This run uses the IHP SG13G2 PDK with a modified .lib file. The gates' delay, capacitance and power values were changed, so the results differ from those of the original IHP SG13G2. The other PDK files (.lef, .gds, wire RC) are unchanged.

==> src/rtl/lit_pkg.sv <==
// Shared constants for the LIT 3x3 window stage: default sample width, tap
// numbering and RGB packing helpers.
package lit_pkg;

    localparam int PIX_BIT_DEF = 9;
    localparam int N_CH        = 3;
    localparam int N_TAP       = 9;

    // Taps in raster order: 1 top-left .. 9 bottom-right, 5 is the centre.
    localparam int TAP_TL = 1;
    localparam int TAP_TC = 2;
    localparam int TAP_TR = 3;
    localparam int TAP_ML = 4;
    localparam int TAP_C  = 5;
    localparam int TAP_MR = 6;
    localparam int TAP_BL = 7;
    localparam int TAP_BC = 8;
    localparam int TAP_BR = 9;

    // Channel index; channel ch lives at bits [ch*PIX_BIT +: PIX_BIT] of a packed pixel.
    typedef enum logic [1:0] {
        CH_R = 2'd0,
        CH_G = 2'd1,
        CH_B = 2'd2
    } chan_e;

    function automatic int rgb_bits(input int pix_bit);
        return N_CH * pix_bit;
    endfunction

endpackage

==> src/rtl/lit_window_3x3_if.sv <==
// Pixel-in / window-out bundle of the LIT 3x3 window generator.
// pix_valid qualifies sof and the RGB inputs; there is no ready: every valid pixel is
// taken, and the consumer must accept each window in the single cycle win_valid is high.
interface lit_window_3x3_if
    import lit_pkg::*;
#(
    parameter int PIX_BIT = PIX_BIT_DEF
);
    logic               pix_valid;
    logic               sof;
    logic [PIX_BIT-1:0] R_IN, G_IN, B_IN;

    logic [PIX_BIT-1:0] R1_OUT, R2_OUT, R3_OUT, R4_OUT, R5_OUT, R6_OUT, R7_OUT, R8_OUT, R9_OUT;
    logic [PIX_BIT-1:0] G1_OUT, G2_OUT, G3_OUT, G4_OUT, G5_OUT, G6_OUT, G7_OUT, G8_OUT, G9_OUT;
    logic [PIX_BIT-1:0] B1_OUT, B2_OUT, B3_OUT, B4_OUT, B5_OUT, B6_OUT, B7_OUT, B8_OUT, B9_OUT;
    logic               win_valid;
    logic               frame_done;

    modport master (
        output pix_valid, sof, R_IN, G_IN, B_IN,
        input  R1_OUT, R2_OUT, R3_OUT, R4_OUT, R5_OUT, R6_OUT, R7_OUT, R8_OUT, R9_OUT,
        input  G1_OUT, G2_OUT, G3_OUT, G4_OUT, G5_OUT, G6_OUT, G7_OUT, G8_OUT, G9_OUT,
        input  B1_OUT, B2_OUT, B3_OUT, B4_OUT, B5_OUT, B6_OUT, B7_OUT, B8_OUT, B9_OUT,
        input  win_valid, frame_done
    );

    modport slave (
        input  pix_valid, sof, R_IN, G_IN, B_IN,
        output R1_OUT, R2_OUT, R3_OUT, R4_OUT, R5_OUT, R6_OUT, R7_OUT, R8_OUT, R9_OUT,
        output G1_OUT, G2_OUT, G3_OUT, G4_OUT, G5_OUT, G6_OUT, G7_OUT, G8_OUT, G9_OUT,
        output B1_OUT, B2_OUT, B3_OUT, B4_OUT, B5_OUT, B6_OUT, B7_OUT, B8_OUT, B9_OUT,
        output win_valid, frame_done
    );

endinterface

==> src/rtl/lit_line_buffer.sv <==
// Two-row line buffer: one word per column holding {row-2, row-1} RGB pixels.
// Reads are combinational so the caller sees the old word in the same cycle it writes the new one.
module lit_line_buffer #(
    parameter int RGB_W = 27,
    parameter int DEPTH = 64,
    parameter int AW    = 6
) (
    input  logic             clk,
    input  logic             we,
    input  logic [AW-1:0]    addr,
    input  logic [RGB_W-1:0] din,
    output logic [RGB_W-1:0] row1,
    output logic [RGB_W-1:0] row2
);

    logic [2*RGB_W-1:0] mem [DEPTH];
    logic [2*RGB_W-1:0] rd_word;

    assign rd_word = mem[addr];
    assign row1    = rd_word[RGB_W-1:0];
    assign row2    = rd_word[2*RGB_W-1:RGB_W];

    // Row-1 ages into row-2 and the incoming pixel becomes the new row-1.
    always_ff @(posedge clk) begin
        if (we) begin
            mem[addr] <= {row1, din};
        end
    end

endmodule

==> src/rtl/lit_window_3x3.sv <==
// Streaming 3x3 RGB neighbourhood generator: raster pixels in, fully-interior windows out
// one cycle after the pixel that completes them (that pixel is tap 9).
module lit_window_3x3
    import lit_pkg::*;
#(
    parameter int PIX_BIT = PIX_BIT_DEF,
    parameter int IMG_W   = 64,
    parameter int IMG_H   = 64,
    parameter int CNT_BIT = 8
) (
    input  logic clk,
    input  logic rst,
    lit_window_3x3_if.slave bus
);

    localparam int                 RGB_W    = rgb_bits(PIX_BIT);
    localparam int                 AW       = $clog2(IMG_W);
    localparam logic [CNT_BIT-1:0] COL_LAST = CNT_BIT'(IMG_W - 1);
    localparam logic [CNT_BIT-1:0] ROW_LAST = CNT_BIT'(IMG_H - 1);
    localparam logic [CNT_BIT-1:0] EDGE     = CNT_BIT'(2);

    logic [CNT_BIT-1:0] col_q, row_q;
    logic [CNT_BIT-1:0] col_cur, row_cur;
    logic [CNT_BIT-1:0] col_nxt, row_nxt;
    logic               accept;
    logic [RGB_W-1:0]   pix_in;
    logic [RGB_W-1:0]   lb_row1, lb_row2;
    logic [PIX_BIT-1:0] tap [0:N_CH-1][1:N_TAP];
    logic               win_valid_q;
    logic               frame_done_q;

    assign accept = bus.pix_valid;
    assign pix_in = {bus.B_IN, bus.G_IN, bus.R_IN};

    // sof relabels the current pixel as (0,0) without waiting for the counters.
    always_comb begin
        col_cur = bus.sof ? '0 : col_q;
        row_cur = bus.sof ? '0 : row_q;
        col_nxt = col_cur + CNT_BIT'(1);
        row_nxt = row_cur;
        if (col_cur == COL_LAST) begin
            col_nxt = '0;
            row_nxt = (row_cur == ROW_LAST) ? '0 : row_cur + CNT_BIT'(1);
        end
    end

    lit_line_buffer #(
        .RGB_W (RGB_W),
        .DEPTH (IMG_W),
        .AW    (AW)
    ) u_line_buffer (
        .clk  (clk),
        .we   (accept),
        .addr (col_cur[AW-1:0]),
        .din  (pix_in),
        .row1 (lb_row1),
        .row2 (lb_row2)
    );

    always_ff @(posedge clk or negedge rst) begin
        if (!rst) begin
            col_q        <= '0;
            row_q        <= '0;
            win_valid_q  <= 1'b0;
            frame_done_q <= 1'b0;
            tap          <= '{default: '0};
        end else begin
            win_valid_q  <= 1'b0;
            frame_done_q <= 1'b0;
            if (accept) begin
                col_q        <= col_nxt;
                row_q        <= row_nxt;
                win_valid_q  <= (col_cur >= EDGE) && (row_cur >= EDGE);
                frame_done_q <= (col_cur == COL_LAST) && (row_cur == ROW_LAST);
                // Window slides left one column; the right column is {row-2, row-1, input}.
                for (int ch = 0; ch < N_CH; ch++) begin
                    tap[ch][TAP_TL] <= tap[ch][TAP_TC];
                    tap[ch][TAP_TC] <= tap[ch][TAP_TR];
                    tap[ch][TAP_TR] <= lb_row2[ch*PIX_BIT +: PIX_BIT];
                    tap[ch][TAP_ML] <= tap[ch][TAP_C];
                    tap[ch][TAP_C]  <= tap[ch][TAP_MR];
                    tap[ch][TAP_MR] <= lb_row1[ch*PIX_BIT +: PIX_BIT];
                    tap[ch][TAP_BL] <= tap[ch][TAP_BC];
                    tap[ch][TAP_BC] <= tap[ch][TAP_BR];
                    tap[ch][TAP_BR] <= pix_in[ch*PIX_BIT +: PIX_BIT];
                end
            end
        end
    end

    assign bus.win_valid  = win_valid_q;
    assign bus.frame_done = frame_done_q;

    assign bus.R1_OUT = tap[CH_R][TAP_TL];
    assign bus.R2_OUT = tap[CH_R][TAP_TC];
    assign bus.R3_OUT = tap[CH_R][TAP_TR];
    assign bus.R4_OUT = tap[CH_R][TAP_ML];
    assign bus.R5_OUT = tap[CH_R][TAP_C];
    assign bus.R6_OUT = tap[CH_R][TAP_MR];
    assign bus.R7_OUT = tap[CH_R][TAP_BL];
    assign bus.R8_OUT = tap[CH_R][TAP_BC];
    assign bus.R9_OUT = tap[CH_R][TAP_BR];

    assign bus.G1_OUT = tap[CH_G][TAP_TL];
    assign bus.G2_OUT = tap[CH_G][TAP_TC];
    assign bus.G3_OUT = tap[CH_G][TAP_TR];
    assign bus.G4_OUT = tap[CH_G][TAP_ML];
    assign bus.G5_OUT = tap[CH_G][TAP_C];
    assign bus.G6_OUT = tap[CH_G][TAP_MR];
    assign bus.G7_OUT = tap[CH_G][TAP_BL];
    assign bus.G8_OUT = tap[CH_G][TAP_BC];
    assign bus.G9_OUT = tap[CH_G][TAP_BR];

    assign bus.B1_OUT = tap[CH_B][TAP_TL];
    assign bus.B2_OUT = tap[CH_B][TAP_TC];
    assign bus.B3_OUT = tap[CH_B][TAP_TR];
    assign bus.B4_OUT = tap[CH_B][TAP_ML];
    assign bus.B5_OUT = tap[CH_B][TAP_C];
    assign bus.B6_OUT = tap[CH_B][TAP_MR];
    assign bus.B7_OUT = tap[CH_B][TAP_BL];
    assign bus.B8_OUT = tap[CH_B][TAP_BC];
    assign bus.B9_OUT = tap[CH_B][TAP_BR];

endmodule

==> src/flat_wrapper.sv <==
// flat-port wrapper written by rule: the top's interface ports become plain ports
module lit_window_3x3_flat import lit_pkg::*;
#(
    parameter int PIX_BIT = PIX_BIT_DEF,
    parameter int IMG_W   = 64,
    parameter int IMG_H   = 64,
    parameter int CNT_BIT = 8
)
  (clk, rst, bus_pix_valid, bus_sof, bus_R_IN, bus_G_IN, bus_B_IN, bus_R1_OUT, bus_R2_OUT, bus_R3_OUT, bus_R4_OUT, bus_R5_OUT, bus_R6_OUT, bus_R7_OUT, bus_R8_OUT, bus_R9_OUT, bus_G1_OUT, bus_G2_OUT, bus_G3_OUT, bus_G4_OUT, bus_G5_OUT, bus_G6_OUT, bus_G7_OUT, bus_G8_OUT, bus_G9_OUT, bus_B1_OUT, bus_B2_OUT, bus_B3_OUT, bus_B4_OUT, bus_B5_OUT, bus_B6_OUT, bus_B7_OUT, bus_B8_OUT, bus_B9_OUT, bus_win_valid, bus_frame_done);
  lit_window_3x3_if #(.PIX_BIT(PIX_BIT)) bus_i ();
  input  logic clk;
  input  logic rst;
  input wire logic [$bits(bus_i.pix_valid)-1:0] bus_pix_valid;
  input wire logic [$bits(bus_i.sof)-1:0] bus_sof;
  input wire logic [$bits(bus_i.R_IN)-1:0] bus_R_IN;
  input wire logic [$bits(bus_i.G_IN)-1:0] bus_G_IN;
  input wire logic [$bits(bus_i.B_IN)-1:0] bus_B_IN;
  output wire logic [$bits(bus_i.R1_OUT)-1:0] bus_R1_OUT;
  output wire logic [$bits(bus_i.R2_OUT)-1:0] bus_R2_OUT;
  output wire logic [$bits(bus_i.R3_OUT)-1:0] bus_R3_OUT;
  output wire logic [$bits(bus_i.R4_OUT)-1:0] bus_R4_OUT;
  output wire logic [$bits(bus_i.R5_OUT)-1:0] bus_R5_OUT;
  output wire logic [$bits(bus_i.R6_OUT)-1:0] bus_R6_OUT;
  output wire logic [$bits(bus_i.R7_OUT)-1:0] bus_R7_OUT;
  output wire logic [$bits(bus_i.R8_OUT)-1:0] bus_R8_OUT;
  output wire logic [$bits(bus_i.R9_OUT)-1:0] bus_R9_OUT;
  output wire logic [$bits(bus_i.G1_OUT)-1:0] bus_G1_OUT;
  output wire logic [$bits(bus_i.G2_OUT)-1:0] bus_G2_OUT;
  output wire logic [$bits(bus_i.G3_OUT)-1:0] bus_G3_OUT;
  output wire logic [$bits(bus_i.G4_OUT)-1:0] bus_G4_OUT;
  output wire logic [$bits(bus_i.G5_OUT)-1:0] bus_G5_OUT;
  output wire logic [$bits(bus_i.G6_OUT)-1:0] bus_G6_OUT;
  output wire logic [$bits(bus_i.G7_OUT)-1:0] bus_G7_OUT;
  output wire logic [$bits(bus_i.G8_OUT)-1:0] bus_G8_OUT;
  output wire logic [$bits(bus_i.G9_OUT)-1:0] bus_G9_OUT;
  output wire logic [$bits(bus_i.B1_OUT)-1:0] bus_B1_OUT;
  output wire logic [$bits(bus_i.B2_OUT)-1:0] bus_B2_OUT;
  output wire logic [$bits(bus_i.B3_OUT)-1:0] bus_B3_OUT;
  output wire logic [$bits(bus_i.B4_OUT)-1:0] bus_B4_OUT;
  output wire logic [$bits(bus_i.B5_OUT)-1:0] bus_B5_OUT;
  output wire logic [$bits(bus_i.B6_OUT)-1:0] bus_B6_OUT;
  output wire logic [$bits(bus_i.B7_OUT)-1:0] bus_B7_OUT;
  output wire logic [$bits(bus_i.B8_OUT)-1:0] bus_B8_OUT;
  output wire logic [$bits(bus_i.B9_OUT)-1:0] bus_B9_OUT;
  output wire logic [$bits(bus_i.win_valid)-1:0] bus_win_valid;
  output wire logic [$bits(bus_i.frame_done)-1:0] bus_frame_done;
  assign bus_i.pix_valid = bus_pix_valid;
  assign bus_i.sof = bus_sof;
  assign bus_i.R_IN = bus_R_IN;
  assign bus_i.G_IN = bus_G_IN;
  assign bus_i.B_IN = bus_B_IN;
  assign bus_R1_OUT = bus_i.R1_OUT;
  assign bus_R2_OUT = bus_i.R2_OUT;
  assign bus_R3_OUT = bus_i.R3_OUT;
  assign bus_R4_OUT = bus_i.R4_OUT;
  assign bus_R5_OUT = bus_i.R5_OUT;
  assign bus_R6_OUT = bus_i.R6_OUT;
  assign bus_R7_OUT = bus_i.R7_OUT;
  assign bus_R8_OUT = bus_i.R8_OUT;
  assign bus_R9_OUT = bus_i.R9_OUT;
  assign bus_G1_OUT = bus_i.G1_OUT;
  assign bus_G2_OUT = bus_i.G2_OUT;
  assign bus_G3_OUT = bus_i.G3_OUT;
  assign bus_G4_OUT = bus_i.G4_OUT;
  assign bus_G5_OUT = bus_i.G5_OUT;
  assign bus_G6_OUT = bus_i.G6_OUT;
  assign bus_G7_OUT = bus_i.G7_OUT;
  assign bus_G8_OUT = bus_i.G8_OUT;
  assign bus_G9_OUT = bus_i.G9_OUT;
  assign bus_B1_OUT = bus_i.B1_OUT;
  assign bus_B2_OUT = bus_i.B2_OUT;
  assign bus_B3_OUT = bus_i.B3_OUT;
  assign bus_B4_OUT = bus_i.B4_OUT;
  assign bus_B5_OUT = bus_i.B5_OUT;
  assign bus_B6_OUT = bus_i.B6_OUT;
  assign bus_B7_OUT = bus_i.B7_OUT;
  assign bus_B8_OUT = bus_i.B8_OUT;
  assign bus_B9_OUT = bus_i.B9_OUT;
  assign bus_win_valid = bus_i.win_valid;
  assign bus_frame_done = bus_i.frame_done;
  lit_window_3x3 #(.PIX_BIT(PIX_BIT), .IMG_W(IMG_W), .IMG_H(IMG_H), .CNT_BIT(CNT_BIT)) u_core (.clk(clk), .rst(rst), .bus(bus_i));
endmodule
==> config.mk <==
export PLATFORM = ihp-sg13g2
export DESIGN_NAME = lit_window_3x3_flat
export DESIGN_NICKNAME = d
export VERILOG_FILES = /design/src/rtl/lit_pkg.sv /design/src/rtl/lit_window_3x3_if.sv /design/src/rtl/lit_line_buffer.sv /design/src/rtl/lit_window_3x3.sv /design/src/flat_wrapper.sv
export SDC_FILE = /design/constraint.sdc
export NUM_CORES = 2
export LEC_CHECK = 0
export BUFFER_PORTS_ARGS = -buffer_cell sg13g2_buf_4
export CORE_MARGIN = 22
export CORE_UTILIZATION = 55
export CTS_CLUSTER_SIZE = 4
export DETAILED_ROUTE_END_ITERATION = 8
export GPL_ROUTABILITY_DRIVEN = 0
export LIB_FILES = /design/modified/sg13g2_stdcell_typ_1p20V_25C.lib
export PLACE_DENSITY_LB_ADDON = 0.2
export SYNTH_ARGS = -nofsm -noshare
export SYNTH_HDL_FRONTEND = slang
export SYNTH_HIERARCHICAL = 1
export SYNTH_SLANG_ARGS = --single-unit
==> constraint.sdc <==
create_clock -name clk -period 3.5 [get_ports clk]
set_input_delay 0.35 -clock clk [delete_from_list [all_inputs] [get_ports clk]]
set_output_delay 0.35 -clock clk [all_outputs]
set_load 0.05 [all_outputs]
==> ihp-sg13g2_excerpts/config.mk <==
# Some lines of ihp-sg13g2/config.mk
# The design's config.mk overrides what is set with ?=.
export DONT_USE_CELLS += \
sg13g2_lgcp_1 \
sg13g2_sighold \
sg13g2_slgcp_1 \
sg13g2_dfrbp_2
export IO_PLACER_V ?= Metal2
export IO_PLACER_H ?= Metal3
export MIN_ROUTING_LAYER    ?= Metal2
export MAX_ROUTING_LAYER    ?= Metal5
==> ihp-sg13g2_excerpts/tech.lef <==
# Some lines of ihp-sg13g2/lef/sg13g2_tech.lef
LAYER Metal2
  TYPE ROUTING ;
  DIRECTION VERTICAL ;
  PITCH 0.48 ;
  WIDTH 0.20 ;
END Metal2
LAYER Metal3
  TYPE ROUTING ;
  DIRECTION HORIZONTAL ;
  PITCH 0.42 ;
  WIDTH 0.20 ;
END Metal3
LAYER Metal4
  TYPE ROUTING ;
  DIRECTION VERTICAL ;
  PITCH 0.48 ;
  WIDTH 0.20 ;
END Metal4
LAYER Metal5
  TYPE ROUTING ;
  DIRECTION HORIZONTAL ;
  PITCH 0.42 ;
  WIDTH 0.20 ;
END Metal5
# Some lines of ihp-sg13g2/lef/sg13g2_stdcell.lef
SITE CoreSite
  CLASS CORE ;
  SIZE 0.48 BY 3.78 ;
END CoreSite
==> ihp-sg13g2_excerpts/setRC.tcl <==
# Some lines of ihp-sg13g2/setRC.tcl
# kohm/um and pF/um, for estimates until the routed wires are extracted.
set_layer_rc -layer Metal2 -resistance 2.53519E-03 -capacitance 1.69121E-04
set_layer_rc -layer Metal3 -resistance 1.54329E-03 -capacitance 1.82832E-04
set_layer_rc -layer Metal4 -resistance 6.31424E-04 -capacitance 1.66454E-04
set_layer_rc -layer Metal5 -resistance 6.84051E-04 -capacitance 8.57431E-05
set_wire_rc -signal -resistance 2.07259E-03 -capacitance 1.73072E-04
set_wire_rc -clock -resistance 2.48603E-03 -capacitance 1.44812E-04
==> ihp-sg13g2_excerpts/modified/cells.lib <==
/* Modified .lib (not the original IHP SG13G2 values) */
/* Excerpt of the modified library that the flow read. Cells: for some kinds of gate, the type with
   the most instances after synthesis. Some cells of the worst setup path after synthesis are
   included. Delay tables are given for some arcs of that path, cut to the rows and columns near its
   slews and loads. Where several tables fit an arc's edges, the slowest sets its delay; tables that
   set no delay on this path are left out. Further tables are examples, with their first few index
   points only. Everything else is left out. */
/* /design/modified/sg13g2_stdcell_typ_1p20V_25C.lib (modified) */
library (sg13g2_stdcell_typ_1p20V_25C) {
  delay_model : table_lookup;
  capacitive_load_unit (1,pf);
  leakage_power_unit : "1pW";
  time_unit : "1ns";
  voltage_unit : "1V";
  input_threshold_pct_fall : 50;
  input_threshold_pct_rise : 50;
  nom_voltage : 1.2;
  output_threshold_pct_fall : 50;
  output_threshold_pct_rise : 50;
  slew_lower_threshold_pct_fall : 20;
  slew_lower_threshold_pct_rise : 20;
  slew_upper_threshold_pct_fall : 80;
  slew_upper_threshold_pct_rise : 80;
  power_lut_template (POWER_7x7ds1) {
    variable_1 : input_transition_time;
    variable_2 : total_output_net_capacitance;
  }
  lu_table_template (TIMING_DELAY_7x7ds1) {
    variable_1 : input_net_transition;
    variable_2 : total_output_net_capacitance;
  }
  power_lut_template (passive_POWER_7x1ds1) {
    variable_1 : input_transition_time;
  }
  cell (sg13g2_a21oi_1) {
    area : 9.072;
    cell_leakage_power : 49.2251;
    pin (Y) {
      direction : "output";
      function : "!((A1*A2)+B1)";
      max_capacitance : 0.3;
    }
    pin (A1) {
      direction : "input";
      capacitance : 0.00373726;
    }
    pin (A2) {
      direction : "input";
      capacitance : 0.00378137;
    }
    pin (B1) {
      direction : "input";
      capacitance : 0.00356908;
    }
  }
  cell (sg13g2_a22oi_1) {
    area : 10.8486;
    pin (Y) {
      direction : "output";
      function : "!((A1*A2)+(B1*B2))";
      max_capacitance : 0.3;
      timing () {
        related_pin : "B2";
        timing_sense : negative_unate;
        timing_type : combinational;
        when : "(A1 * !A2)";
        cell_rise (TIMING_DELAY_7x7ds1) {
          index_1 ("0.0186, 0.0966");
          index_2 ("0.001, 0.0234, 0.039");
          values ( \
            "0.0469217, 0.17404, 0.260484", \
            "0.0736496, 0.207987, 0.294766" \
          );
        }
      }
    }
    pin (A1) {
      direction : "input";
      capacitance : 0.00384848;
    }
    pin (A2) {
      direction : "input";
      capacitance : 0.00383866;
    }
    pin (B1) {
      direction : "input";
      capacitance : 0.00376696;
    }
    pin (B2) {
      direction : "input";
      capacitance : 0.00373908;
    }
  }
  cell (sg13g2_and2_1) {
    area : 9.072;
    cell_leakage_power : 112.84;
    pin (X) {
      direction : "output";
      function : "(A*B)";
      max_capacitance : 0.3;
      timing () {
        related_pin : "A";
        timing_sense : positive_unate;
        timing_type : combinational;
        cell_rise (TIMING_DELAY_7x7ds1) {
          index_1 ("0.0186, 0.0966");
          index_2 ("0.001, 0.0234, 0.039");
          values ( \
            "0.0444193, 0.0905049, 0.119786", \
            "0.0659864, 0.112724, 0.141954" \
          );
        }
      }
    }
    pin (A) {
      direction : "input";
      capacitance : 0.00284767;
    }
    pin (B) {
      direction : "input";
      capacitance : 0.00284045;
    }
  }
  cell (sg13g2_buf_1) {
    area : 7.2576;
    pin (X) {
      direction : "output";
      function : "A";
      max_capacitance : 0.3;
      timing () {
        related_pin : "A";
        timing_sense : positive_unate;
        timing_type : combinational;
        cell_fall (TIMING_DELAY_7x7ds1) {
          index_1 ("0.0186, 0.0966");
          index_2 ("0.001, 0.0234, 0.039");
          values ( \
            "0.0484824, 0.0992597, 0.131352", \
            "0.0786428, 0.130765, 0.162918" \
          );
        }
      }
    }
    pin (A) {
      direction : "input";
      capacitance : 0.00258026;
    }
  }
  cell (sg13g2_buf_4) {
    area : 14.5152;
    pin (X) {
      direction : "output";
      function : "A";
      max_capacitance : 1.2;
      timing () {
        related_pin : "A";
        timing_sense : positive_unate;
        timing_type : combinational;
        cell_rise (TIMING_DELAY_7x7ds1) {
          index_1 ("0.0186, 0.0966");
          index_2 ("0.001, 0.0936");
          values ( \
            "0.0651937, 0.134754", \
            "0.103557, 0.174206" \
          );
        }
      }
    }
    pin (A) {
      direction : "input";
      capacitance : 0.00422045;
    }
  }
  cell (sg13g2_buf_8) {
    area : 23.5872;
    cell_leakage_power : 422.541;
    pin (X) {
      direction : "output";
      function : "A";
      max_capacitance : 2.4;
      internal_power () {
        related_pin : "A";
        rise_power (POWER_7x7ds1) {
          index_1 ("0.0186, 0.0966");
          index_2 ("0.001, 0.1872");
          values ( \
            "0.0409657, 0.0456509", \
            "0.0401587, 0.0434007" \
          );
        }
      }
    }
    pin (A) {
      direction : "input";
      capacitance : 0.00976499;
    }
  }
  cell (sg13g2_dfrbpq_1) {
    area : 48.9888;
    cell_leakage_power : 280.784;
    pin (Q) {
      direction : "output";
      function : "IQ";
      max_capacitance : 0.3;
      timing () {
        related_pin : "CLK";
        timing_sense : non_unate;
        timing_type : rising_edge;
        cell_rise (TIMING_DELAY_7x7ds1) {
          index_1 ("0.0186, 0.0966");
          index_2 ("0.001, 0.0234");
          values ( \
            "0.12505, 0.177245", \
            "0.155106, 0.207762" \
          );
        }
      }
    }
    pin (CLK) {
      direction : "input";
      capacitance : 0.00296356;
      internal_power () {
        rise_power (passive_POWER_7x1ds1) {
          index_1 ("0.0186, 0.0966");
          values ( \
            "0.0102735, 0.00991427" \
          );
        }
      }
    }
    pin (D) {
      direction : "input";
      capacitance : 0.00151899;
    }
    pin (RESET_B) {
      direction : "input";
      capacitance : 0.00544273;
    }
    ff (IQ,IQN) {
      clear : "RESET_B'";
      clocked_on : "CLK";
      next_state : "D";
    }
  }
  cell (sg13g2_inv_1) {
    area : 5.4432;
    cell_leakage_power : 27.7214;
    pin (Y) {
      direction : "output";
      function : "!(A)";
      max_capacitance : 0.3;
      timing () {
        related_pin : "A";
        timing_sense : negative_unate;
        timing_type : combinational;
        cell_rise (TIMING_DELAY_7x7ds1) {
          index_1 ("0.0186, 0.0966");
          index_2 ("0.001, 0.0234, 0.039");
          values ( \
            "0.0148066, 0.0611258, 0.0922586", \
            "0.02868, 0.0917129, 0.124086" \
          );
        }
      }
    }
    pin (A) {
      direction : "input";
      capacitance : 0.00367034;
    }
  }
  cell (sg13g2_mux2_1) {
    area : 18.144;
    cell_leakage_power : 96.0722;
    pin (X) {
      direction : "output";
      function : "(!S*A0)+(S*A1)";
      max_capacitance : 0.3;
      internal_power () {
        related_pin : "S";
        rise_power (POWER_7x7ds1) {
          index_1 ("0.0186, 0.0966, 0.174");
          index_2 ("0.001, 0.0234");
          values ( \
            "0.00735218, 0.00766047", \
            "0.0072782, 0.00757085", \
            "0.00725293, 0.00748823" \
          );
        }
      }
    }
    pin (A0) {
      direction : "input";
      capacitance : 0.00239127;
    }
    pin (A1) {
      direction : "input";
      capacitance : 0.00248076;
    }
    pin (S) {
      direction : "input";
      capacitance : 0.00434327;
    }
  }
  cell (sg13g2_mux4_1) {
    area : 38.1024;
    pin (X) {
      direction : "output";
      function : "(A0*(!S0*!S1))+(A1*(S0*!S1))+(A2*(!S0*S1))+(A3*(S0*S1))";
      max_capacitance : 0.3;
      timing () {
        related_pin : "S0";
        timing_sense : negative_unate;
        timing_type : combinational;
        when : "(A2 * !A3 * S1)";
        cell_fall (TIMING_DELAY_7x7ds1) {
          index_1 ("0.0186, 0.0966");
          index_2 ("0.001, 0.0234, 0.039");
          values ( \
            "0.220164, 0.31163, 0.357086", \
            "0.264904, 0.356211, 0.401788" \
          );
        }
      }
    }
    pin (A0) {
      direction : "input";
      capacitance : 0.00239286;
    }
    pin (A1) {
      direction : "input";
      capacitance : 0.00237338;
    }
    pin (A2) {
      direction : "input";
      capacitance : 0.0023917;
    }
    pin (A3) {
      direction : "input";
      capacitance : 0.00244482;
    }
    pin (S0) {
      direction : "input";
      capacitance : 0.00709395;
    }
    pin (S1) {
      direction : "input";
      capacitance : 0.00431552;
    }
  }
  cell (sg13g2_nand2_1) {
    area : 7.2576;
    cell_leakage_power : 59.3093;
    pin (Y) {
      direction : "output";
      function : "!(A*B)";
      max_capacitance : 0.3;
      timing () {
        related_pin : "A";
        timing_sense : negative_unate;
        timing_type : combinational;
        cell_rise (TIMING_DELAY_7x7ds1) {
          index_1 ("0.0186, 0.0966");
          index_2 ("0.001, 0.0234, 0.039");
          values ( \
            "0.0193103, 0.0738313, 0.110582", \
            "0.0371498, 0.110086, 0.148147" \
          );
        }
      }
    }
    pin (A) {
      direction : "input";
      capacitance : 0.00366513;
    }
    pin (B) {
      direction : "input";
      capacitance : 0.00378221;
    }
  }
  cell (sg13g2_nor2_1) {
    area : 7.2576;
    cell_leakage_power : 50.5833;
    pin (Y) {
      direction : "output";
      function : "!(A+B)";
      max_capacitance : 0.3;
    }
    pin (A) {
      direction : "input";
      capacitance : 0.00307109;
    }
    pin (B) {
      direction : "input";
      capacitance : 0.00294825;
    }
  }
  cell (sg13g2_nor2b_1) {
    area : 9.072;
    pin (Y) {
      direction : "output";
      function : "!(A+!B_N)";
      max_capacitance : 0.3;
      timing () {
        related_pin : "A";
        timing_sense : negative_unate;
        timing_type : combinational;
        cell_rise (TIMING_DELAY_7x7ds1) {
          index_1 ("0.0966, 0.174");
          index_2 ("0.001, 0.0234");
          values ( \
            "0.0489334, 0.170822", \
            "0.0593177, 0.198914" \
          );
        }
      }
    }
    pin (A) {
      direction : "input";
      capacitance : 0.00295271;
    }
    pin (B_N) {
      direction : "input";
      capacitance : 0.00228859;
    }
  }
  cell (sg13g2_o21ai_1) {
    area : 9.072;
    cell_leakage_power : 53.1888;
    pin (Y) {
      direction : "output";
      function : "!((A1+A2)*B1)";
      max_capacitance : 0.3;
      timing () {
        related_pin : "B1";
        timing_sense : negative_unate;
        timing_type : combinational;
        when : "(!A1 * A2)";
        cell_fall (TIMING_DELAY_7x7ds1) {
          index_1 ("0.0186, 0.0966");
          index_2 ("0.001, 0.0234");
          values ( \
            "0.0238154, 0.0978284", \
            "0.0400286, 0.128626" \
          );
        }
      }
    }
    pin (A1) {
      direction : "input";
      capacitance : 0.00397843;
    }
    pin (A2) {
      direction : "input";
      capacitance : 0.00394191;
    }
    pin (B1) {
      direction : "input";
      capacitance : 0.00378736;
    }
  }
  cell (sg13g2_or2_1) {
    area : 9.072;
    cell_leakage_power : 62.0433;
    pin (X) {
      direction : "output";
      function : "(A+B)";
      max_capacitance : 0.3;
    }
    pin (A) {
      direction : "input";
      capacitance : 0.00318469;
    }
    pin (B) {
      direction : "input";
      capacitance : 0.00296328;
    }
  }
  cell (sg13g2_or4_1) {
    area : 14.5152;
    pin (X) {
      direction : "output";
      function : "(A+B+C+D)";
      max_capacitance : 0.3;
      timing () {
        related_pin : "B";
        timing_sense : positive_unate;
        timing_type : combinational;
        cell_fall (TIMING_DELAY_7x7ds1) {
          index_1 ("0.0186, 0.0966");
          index_2 ("0.001, 0.0234, 0.039");
          values ( \
            "0.154126, 0.228019, 0.263071", \
            "0.176673, 0.2507, 0.285905" \
          );
        }
      }
    }
    pin (A) {
      direction : "input";
      capacitance : 0.00333833;
    }
    pin (B) {
      direction : "input";
      capacitance : 0.00322132;
    }
    pin (C) {
      direction : "input";
      capacitance : 0.00317906;
    }
    pin (D) {
      direction : "input";
      capacitance : 0.00307315;
    }
  }
  cell (sg13g2_tiehi) {
    area : 7.2576;
    cell_leakage_power : 45.8722;
    pin (L_HI) {
      direction : "output";
      function : "1";
    }
  }
}
# results with the modified .lib
== Yosys cells after proc, flatten, opt, wreduce, memory -nomap -nowiden ==
Memories as Yosys holds them, arrays and structs flattened.
Cells that the tools add are included.
Storage, ports and cells
  memory bits (writable): 3456
  bits in registers: 261
  logic and storage cells: 49
  output and inout bits: 245
  memories: 1
Memory list
  u_core.u_line_buffer.mem: depth 64, bits a word 54, rd ports 1, clocked after memory_dff 0, wr ports 1, line lit_line_buffer.sv:16  | logic [2*RGB_W-1:0] mem [DEPTH];
Operators by class
  magnitude comparators: 2
  $add $sub $neg: 2
  equality and inequality tests: 2
  reduce and logical (&&, ||, !) cells: 2
  muxes and demuxes: 9
Operators by type and width (count)
  2-to-1 mux 8 bit: 5
  adder 8 x 1 -> 8 bit (second input constant): 2
  == test 8 x 6 -> 1 bit (second input constant): 2
  greater-or-equal comparator 8 x 2 -> 1 bit (second input constant): 2
  2-to-1 mux 1 bit: 4
  logical AND 1 bit: 2

== Logic depth before layout (Yosys ltp) ==
  depth in word-level cells: 4
  depth in mapped cells: 17
  depth with buffers taken out: 9

== Modules after synthesis ==
The synthesis kept the hierarchy.
By module, submodules not included
  lit_line_buffer: instances 1, area an instance 301487.1 µm², cells an instance 13076
  lit_window_3x3: instances 1, area an instance 18633.9 µm², cells an instance 647

== Worst setup path before layout ==
OpenSTA, ideal clock, no wires.
  path kind: in2reg
  start point: input bus_sof
  end point: register u_core.tap (netlist bit u_core/bus.B3_OUT[7])
  path buffers: 8
  stages on the path: 15
  arrival: 2.018 ns
  slack: 1.382 ns
  data required time: 3.400 ns
  setup time: 0.100 ns
  cells stage by stage: buf_2 buf_1 nor2b_1 buf_16 buf_16 buf_16 buf_16 buf_16 buf_4 mux4_1 mux2_1 a22oi_1 o21ai_1 or4_1 mux2_1
Between the ends
  word-level cells in the longest chain between the ends: 2
Ends and longest elaborated chain
  start: declaration: line flat_wrapper.sv:14  | input wire logic [$bits(bus_i.sof)-1:0] bus_sof;
  2-to-1 mux 8 bit: line lit_window_3x3.sv:37  | col_cur = bus.sof ? '0 : col_q;
  named net u_core.col_cur[2]: line lit_window_3x3.sv:23  | logic [CNT_BIT-1:0] col_cur, row_cur;
  memory (64 x 54 bit)
  named net u_core.lb_row2[25]: line lit_window_3x3.sv:27  | logic [RGB_W-1:0] lb_row1, lb_row2;
  end signal: indexed assignment: line lit_window_3x3.sv:77  | tap[ch][TAP_TL] <= tap[ch][TAP_TC];
  end signal: indexed assignment: line lit_window_3x3.sv:78  | tap[ch][TAP_TC] <= tap[ch][TAP_TR];
  end signal: indexed assignment: line lit_window_3x3.sv:79  | tap[ch][TAP_TR] <= lb_row2[ch*PIX_BIT +: PIX_BIT];
  end: declaration: line lit_window_3x3.sv:28  | logic [PIX_BIT-1:0] tap [0:N_CH-1][1:N_TAP];
The timed path passes the listed nets, and every way through them passes these cells.
A chain may end at the register's enable or synchronous reset.

== Worst setup path after layout ==
  start point: input bus_sof
  end point: memory u_core/u_line_buffer/mem[50][26] (netlist bit)
Between the ends
  word-level cells in the longest chain between the ends: 1
Ends and longest elaborated chain (line)
  2-to-1 mux 8 bit: lit_window_3x3.sv:37
  named net u_core.col_cur[4]: lit_window_3x3.sv:23
  end: declaration: lit_line_buffer.sv:16
The timed path passes the listed nets, and every way through them passes these cells.

== Cells and area after synthesis, for the excerpt's cell types ==
Instances and area
  dfrbpq_1: count 3717, total area 182091.4 µm²
  mux2_1: count 3167, total area 57462.0 µm²
  nor2_1: count 987, total area 7163.3 µm²
  a21oi_1: count 935, total area 8482.3 µm²
  o21ai_1: count 929, total area 8427.9 µm²
  a22oi_1: count 695, total area 7539.8 µm²
  nand2_1: count 644, total area 4673.9 µm²
  buf_8: count 515, total area 12147.4 µm²
  buf_4: count 471, total area 6836.7 µm²
  buf_1: count 226, total area 1640.2 µm²
  mux4_1: count 199, total area 7582.4 µm²
  and2_1: count 83, total area 753.0 µm²
  nor2b_1: count 42, total area 381.0 µm²
  inv_1: count 41, total area 223.2 µm²
  or2_1: count 29, total area 263.1 µm²
  or4_1: count 21, total area 304.8 µm²
  tiehi: count 1, total area 7.3 µm²
  other types (22): count 1021, total area 14141.4 µm²
  total: count 13723, total area 320121.0 µm²

== Cell delays on the worst setup path before layout ==
OpenSTA, ideal clock, no wires.
Start of the path
  path kind: in2reg
  input arrival: 0.3500 ns
Arcs
  buf_2: timing arc A to X, transitions fall to fall, input transition 0.0000 ns, fanout 10, load 0.0311 pF, arc delay 0.0852 ns
  buf_1: timing arc A to X, transitions fall to fall, input transition 0.0542 ns, fanout 10, load 0.0343 pF, arc delay 0.1362 ns
  nor2b_1: timing arc A to Y, transitions fall to rise, input transition 0.1036 ns, fanout 2, load 0.0227 pF, arc delay 0.1693 ns
  buf_16: timing arc A to X, transitions rise to rise, input transition 0.1727 ns, fanout 10, load 0.0668 pF, arc delay 0.1207 ns
  buf_16: timing arc A to X, transitions rise to rise, input transition 0.0343 ns, fanout 10, load 0.0843 pF, arc delay 0.0737 ns
  buf_16: timing arc A to X, transitions rise to rise, input transition 0.0325 ns, fanout 10, load 0.0716 pF, arc delay 0.0706 ns
  buf_16: timing arc A to X, transitions rise to rise, input transition 0.0296 ns, fanout 10, load 0.0710 pF, arc delay 0.0692 ns
  buf_16: timing arc A to X, transitions rise to rise, input transition 0.0294 ns, fanout 10, load 0.0460 pF, arc delay 0.0645 ns
  buf_4: timing arc A to X, transitions rise to rise, input transition 0.0238 ns, fanout 10, load 0.0457 pF, arc delay 0.1013 ns
  mux4_1: timing arc S0 to X, transitions rise to fall, input transition 0.0567 ns, fanout 1, load 0.0024 pF, arc delay 0.2479 ns
  mux2_1: timing arc A1 to X, transitions fall to fall, input transition 0.0416 ns, fanout 1, load 0.0037 pF, arc delay 0.1302 ns
  a22oi_1: timing arc B2 to Y, transitions fall to rise, input transition 0.0424 ns, fanout 1, load 0.0039 pF, arc delay 0.0718 ns
  o21ai_1: timing arc B1 to Y, transitions rise to fall, input transition 0.0726 ns, fanout 1, load 0.0032 pF, arc delay 0.0432 ns
  or4_1: timing arc B to X, transitions fall to fall, input transition 0.0425 ns, fanout 1, load 0.0024 pF, arc delay 0.1658 ns
  mux2_1: timing arc A1 to X, transitions fall to fall, input transition 0.0343 ns, fanout 1, load 0.0015 pF, arc delay 0.1188 ns
At the end point
  arrival: 2.0183 ns
  data required time: 3.4003 ns
  slack: 1.3820 ns

# results with the modified .lib
==> impl_metrics.yaml <==
synthesis:
  synth_seq_cells: 3717
  muxShareOfSynthArea_pct: 20.3
  synth_simple_gate_area_share_pct: 5.27
  synth-compound-area-share_pct: 9.40
  syn_avg_cell_area_um2: 23.3
  syn_area_um2: 320000
  synth_warnings: 5
  syn_inst: 13700
  synth_seq_area_share_pct: 56.9
  ys_types: 39
  synth_comb_area_leader: "multiplexers"
  synth-xor-area-share_pct: 0
worst_setup_path:
  worstPathArrival_ns: 3.83
  critPathMaxFanout: 8
  r2r_end: "u_core/u_line_buffer/mem[21][28]"
  critical_path.startpoint_type: "primary input"
  rrSetupSlack_ns: 0.14
  worstRegToRegCells: 11
  slowest_stage: "nor2_2"
  cp-endpoint: "u_core/u_line_buffer/mem[50][26]"
  worstPathRequired_ns: 3.92
  cpPeakStageDelay_ns: 0.48
  cp_common_cell: "buf_1"
  crit_start: "bus_sof"
  r2r-start: "u_core/col_q[2]"
  path_class: "primary input to flip-flop"
  end_kind: "flip-flop"
  worstPathCellList: "dlygate4sd3_1, buf_4, buf_1, nor2b_1, buf_1, nand2_1, or2_1, buf_1, nor2_2, buf_4, buf_2, mux2_1"
global_routing:
  grt_pass1_wl_um: 1230000
  grt_pass1_vias: 130000
  grt_max_degree: 17
  track_usage_pct: 17.2
  grt_overflow: 0
  antenna_found_initial: 19
sta:
  fin_tns_setup_ns: 0
  hold_viol_final: 0
  min_period_ns: 3.41
  grt_setup_unrepaired: "no"
  skew_ns: 0.0231
  tightest_slew_ns: 1.41
  slew_headroom_pct: 43.7
  drv_fanout: 8
  setup_viol: 0
  max_freq_mhz: 293
  slew_viol_final: 0
  period_share_pct: 97.4
  setup_ws_ns: 0.0905
clock_network:
  cts_made_buffers: 1255
  cts_num_sinks: 3717
  clock_latency_ns: 0.54
  cts_tree: "built"
  cts.clk_slew.worst_paths_ns: 0.02
  clock_path_buffers: 5
  clock-root-buffer: "buf_16"
  htree_num_levels: 8
detailed_routing:
  drtPass1Iterations: 5
  routed_via_density: 6.62
  vias: 131000
  drc: 0
  wirelength_um: 901000
  wl_per_cell_um: 45.6
  drtIter0Drc: 10200
  ant_nets: 0
power:
  ir_worst_vdd_mv: 10.5
  power.density_nw_per_um2: 393
  p_total_mw: 160
  p_leak_nw: 10200
floorplan:
  rows: 201
  start_util_pct: 55.2
  ios: 276
  fp.coreArea_um2: 579000
  n_tap_cell: 0
  dieArea_um2: 651000
  fp.dieW_um: 807
  dieHeight_um: 807
placement:
  hpwl_um: 668000
  place_ws_ns: -0.0916
  portBuffers: 275
  dp_cells: 18400
final_layout:
  fin_cells: 19800
  regMostFlops: "u_core/u_line_buffer/mem"
  syn2layout_area_growth_pct: 26.9
  fillers: 23400
  largest_register_ffs: 3456
  layout-drive-gt1-share_pct: 12.0
  nets: 19700
status:
  violations: "fanout limit"
  status: "complete, but fails checks"
hold_path:
  hold_class: "flip-flop to flip-flop"
flow_run:
  maxCapViolCount: 0
## final cells by class
type,count,area (um2),area share (%)
sequential,3717,182000,44.8
multi-input combinational,8429,112000,27.6
clock buffer,1350,61200,15.1
timing repair buffer,2748,25400,6.25
tie,3456,25100,6.18
inverter,43,238,0.0585
antenna,27,147,0.0362
clock inverter,1,7.26,0.00179
## what timing repair did
item,CTS,global route
hold buffers,28,0
endpoints found under the setup margin,0,18
resized for setup,0,2
setup buffers,0,2
hold endpoints to repair,112,0
## Yosys cell counts
library cell	n	area share [%]
tiehi	1	0.0023
nand2_1	644	1.5
nor3_1	13	0.037
nand4_1	37	0.13
or3_1	8	0.032
and4_1	24	0.11
nand3_1	98	0.28
nor2b_2	5	0.020
buf_2	259	0.73
nand2b_1	24	0.068
or4_1	21	0.095
inv_2	2	0.0045
a21o_1	63	0.25
buf_1	226	0.51
nand2b_2	2	0.0091
and2_1	83	0.24
inv_1	41	0.070
a221oi_1	297	1.3
a21oi_1	935	2.6
dfrbpq_1	3717	57
mux4_1	199	2.4
nand3b_1	38	0.15
mux2_1	3167	18
a21oi_2	36	0.16
or2_1	29	0.082
nor2b_1	42	0.12
buf_16	62	0.88
nor2_2	25	0.085
buf_8	515	3.8
nor4_2	4	0.027
nor2_1	987	2.2
nor3_2	1	0.0051
o21ai_1	929	2.6
a22oi_1	695	2.4
and3_1	14	0.056
nor4_1	4	0.014
and4_2	2	0.010
buf_4	471	2.1
or4_2	3	0.015
## power breakdown
group | internal, mW | switching (mW)
Combinational | 5.36 | 9.33
Clock | 62.0 | 21.2
Sequential | 59.4 | 2.16
Total | 127 | 32.7
## worst min-delay path by stage
stage | start | cells after the start | end | slack [ns]
6_report | u_core/u_line_buffer/mem[43][53] | 2 | u_core/u_line_buffer/mem[43][53] | 0.22
5_1_grt | bus_pix_valid | 3 | u_core/bus.G9_OUT[3] | 0.03
4_1_cts | bus_pix_valid | 3 | u_core/bus.G9_OUT[2] | 0.03
3_5_place_dp | u_core/u_line_buffer/mem[12][52] | 2 | u_core/u_line_buffer/mem[12][52] | 0.22
3_3_place_gp | u_core/u_line_buffer/mem[14][46] | 2 | u_core/u_line_buffer/mem[14][46] | 0.22
2_1_floorplan | u_core/u_line_buffer/mem[10][30] | 2 | u_core/u_line_buffer/mem[10][30] | 0.21
## cells by family after synthesis
kind of cell           Yosys count
multiplexers                  3366
buffers and inverters         1576
AND/OR/NAND/NOR               2108
flip-flops                    3717
other                            1
AO/OA/AOI/OAI                 2955
## routing by layer
layer,vias up,routed length [um],global-route usage [%]
Metal4,277,59100,1.49
Metal1,61300,-,-
Metal5,-,7820,0.410
Metal2,63500,404000,37.5
Metal3,5838,430000,30.0
## stage by stage
stage	utilization [%]	cell area, um2	hold WS, ns
floorplan	-	345000	0.210
global route	70.1	406000	0.0292
global placement	59.4	344000	0.217
CTS	70.1	406000	0.0320
finish	70.1	406000	0.222
detailed placement	59.4	344000	0.220
## critical path, delay by kind of cell
kind          cells  cell delay [ns]
mux               1             0.23
buf+inv           7             1.77
simple gates      4             1.42
## cell usage in the layout (no fill, tap or decap), types with 27 or more instances in the layout
cell and instances:
dfrbpq_1 3717, tiehi 3456, mux2_1 3167, buf_1 1791
buf_16 1350, nor2_1 987, a21oi_1 935, o21ai_1 929
a22oi_1 695, nand2_1 644, buf_2 440, buf_4 400
a221oi_1 297, mux4_1 199, nand3_1 98, buf_8 89
and2_1 83, a21o_1 63, nor2b_1 42, inv_1 41
nand3b_1 38, nand4_1 37, a21oi_2 36, or2_1 29
dlygate4sd3_1 28, antennanp 27
No activity file was read; power rests on OpenSTA's default activity.
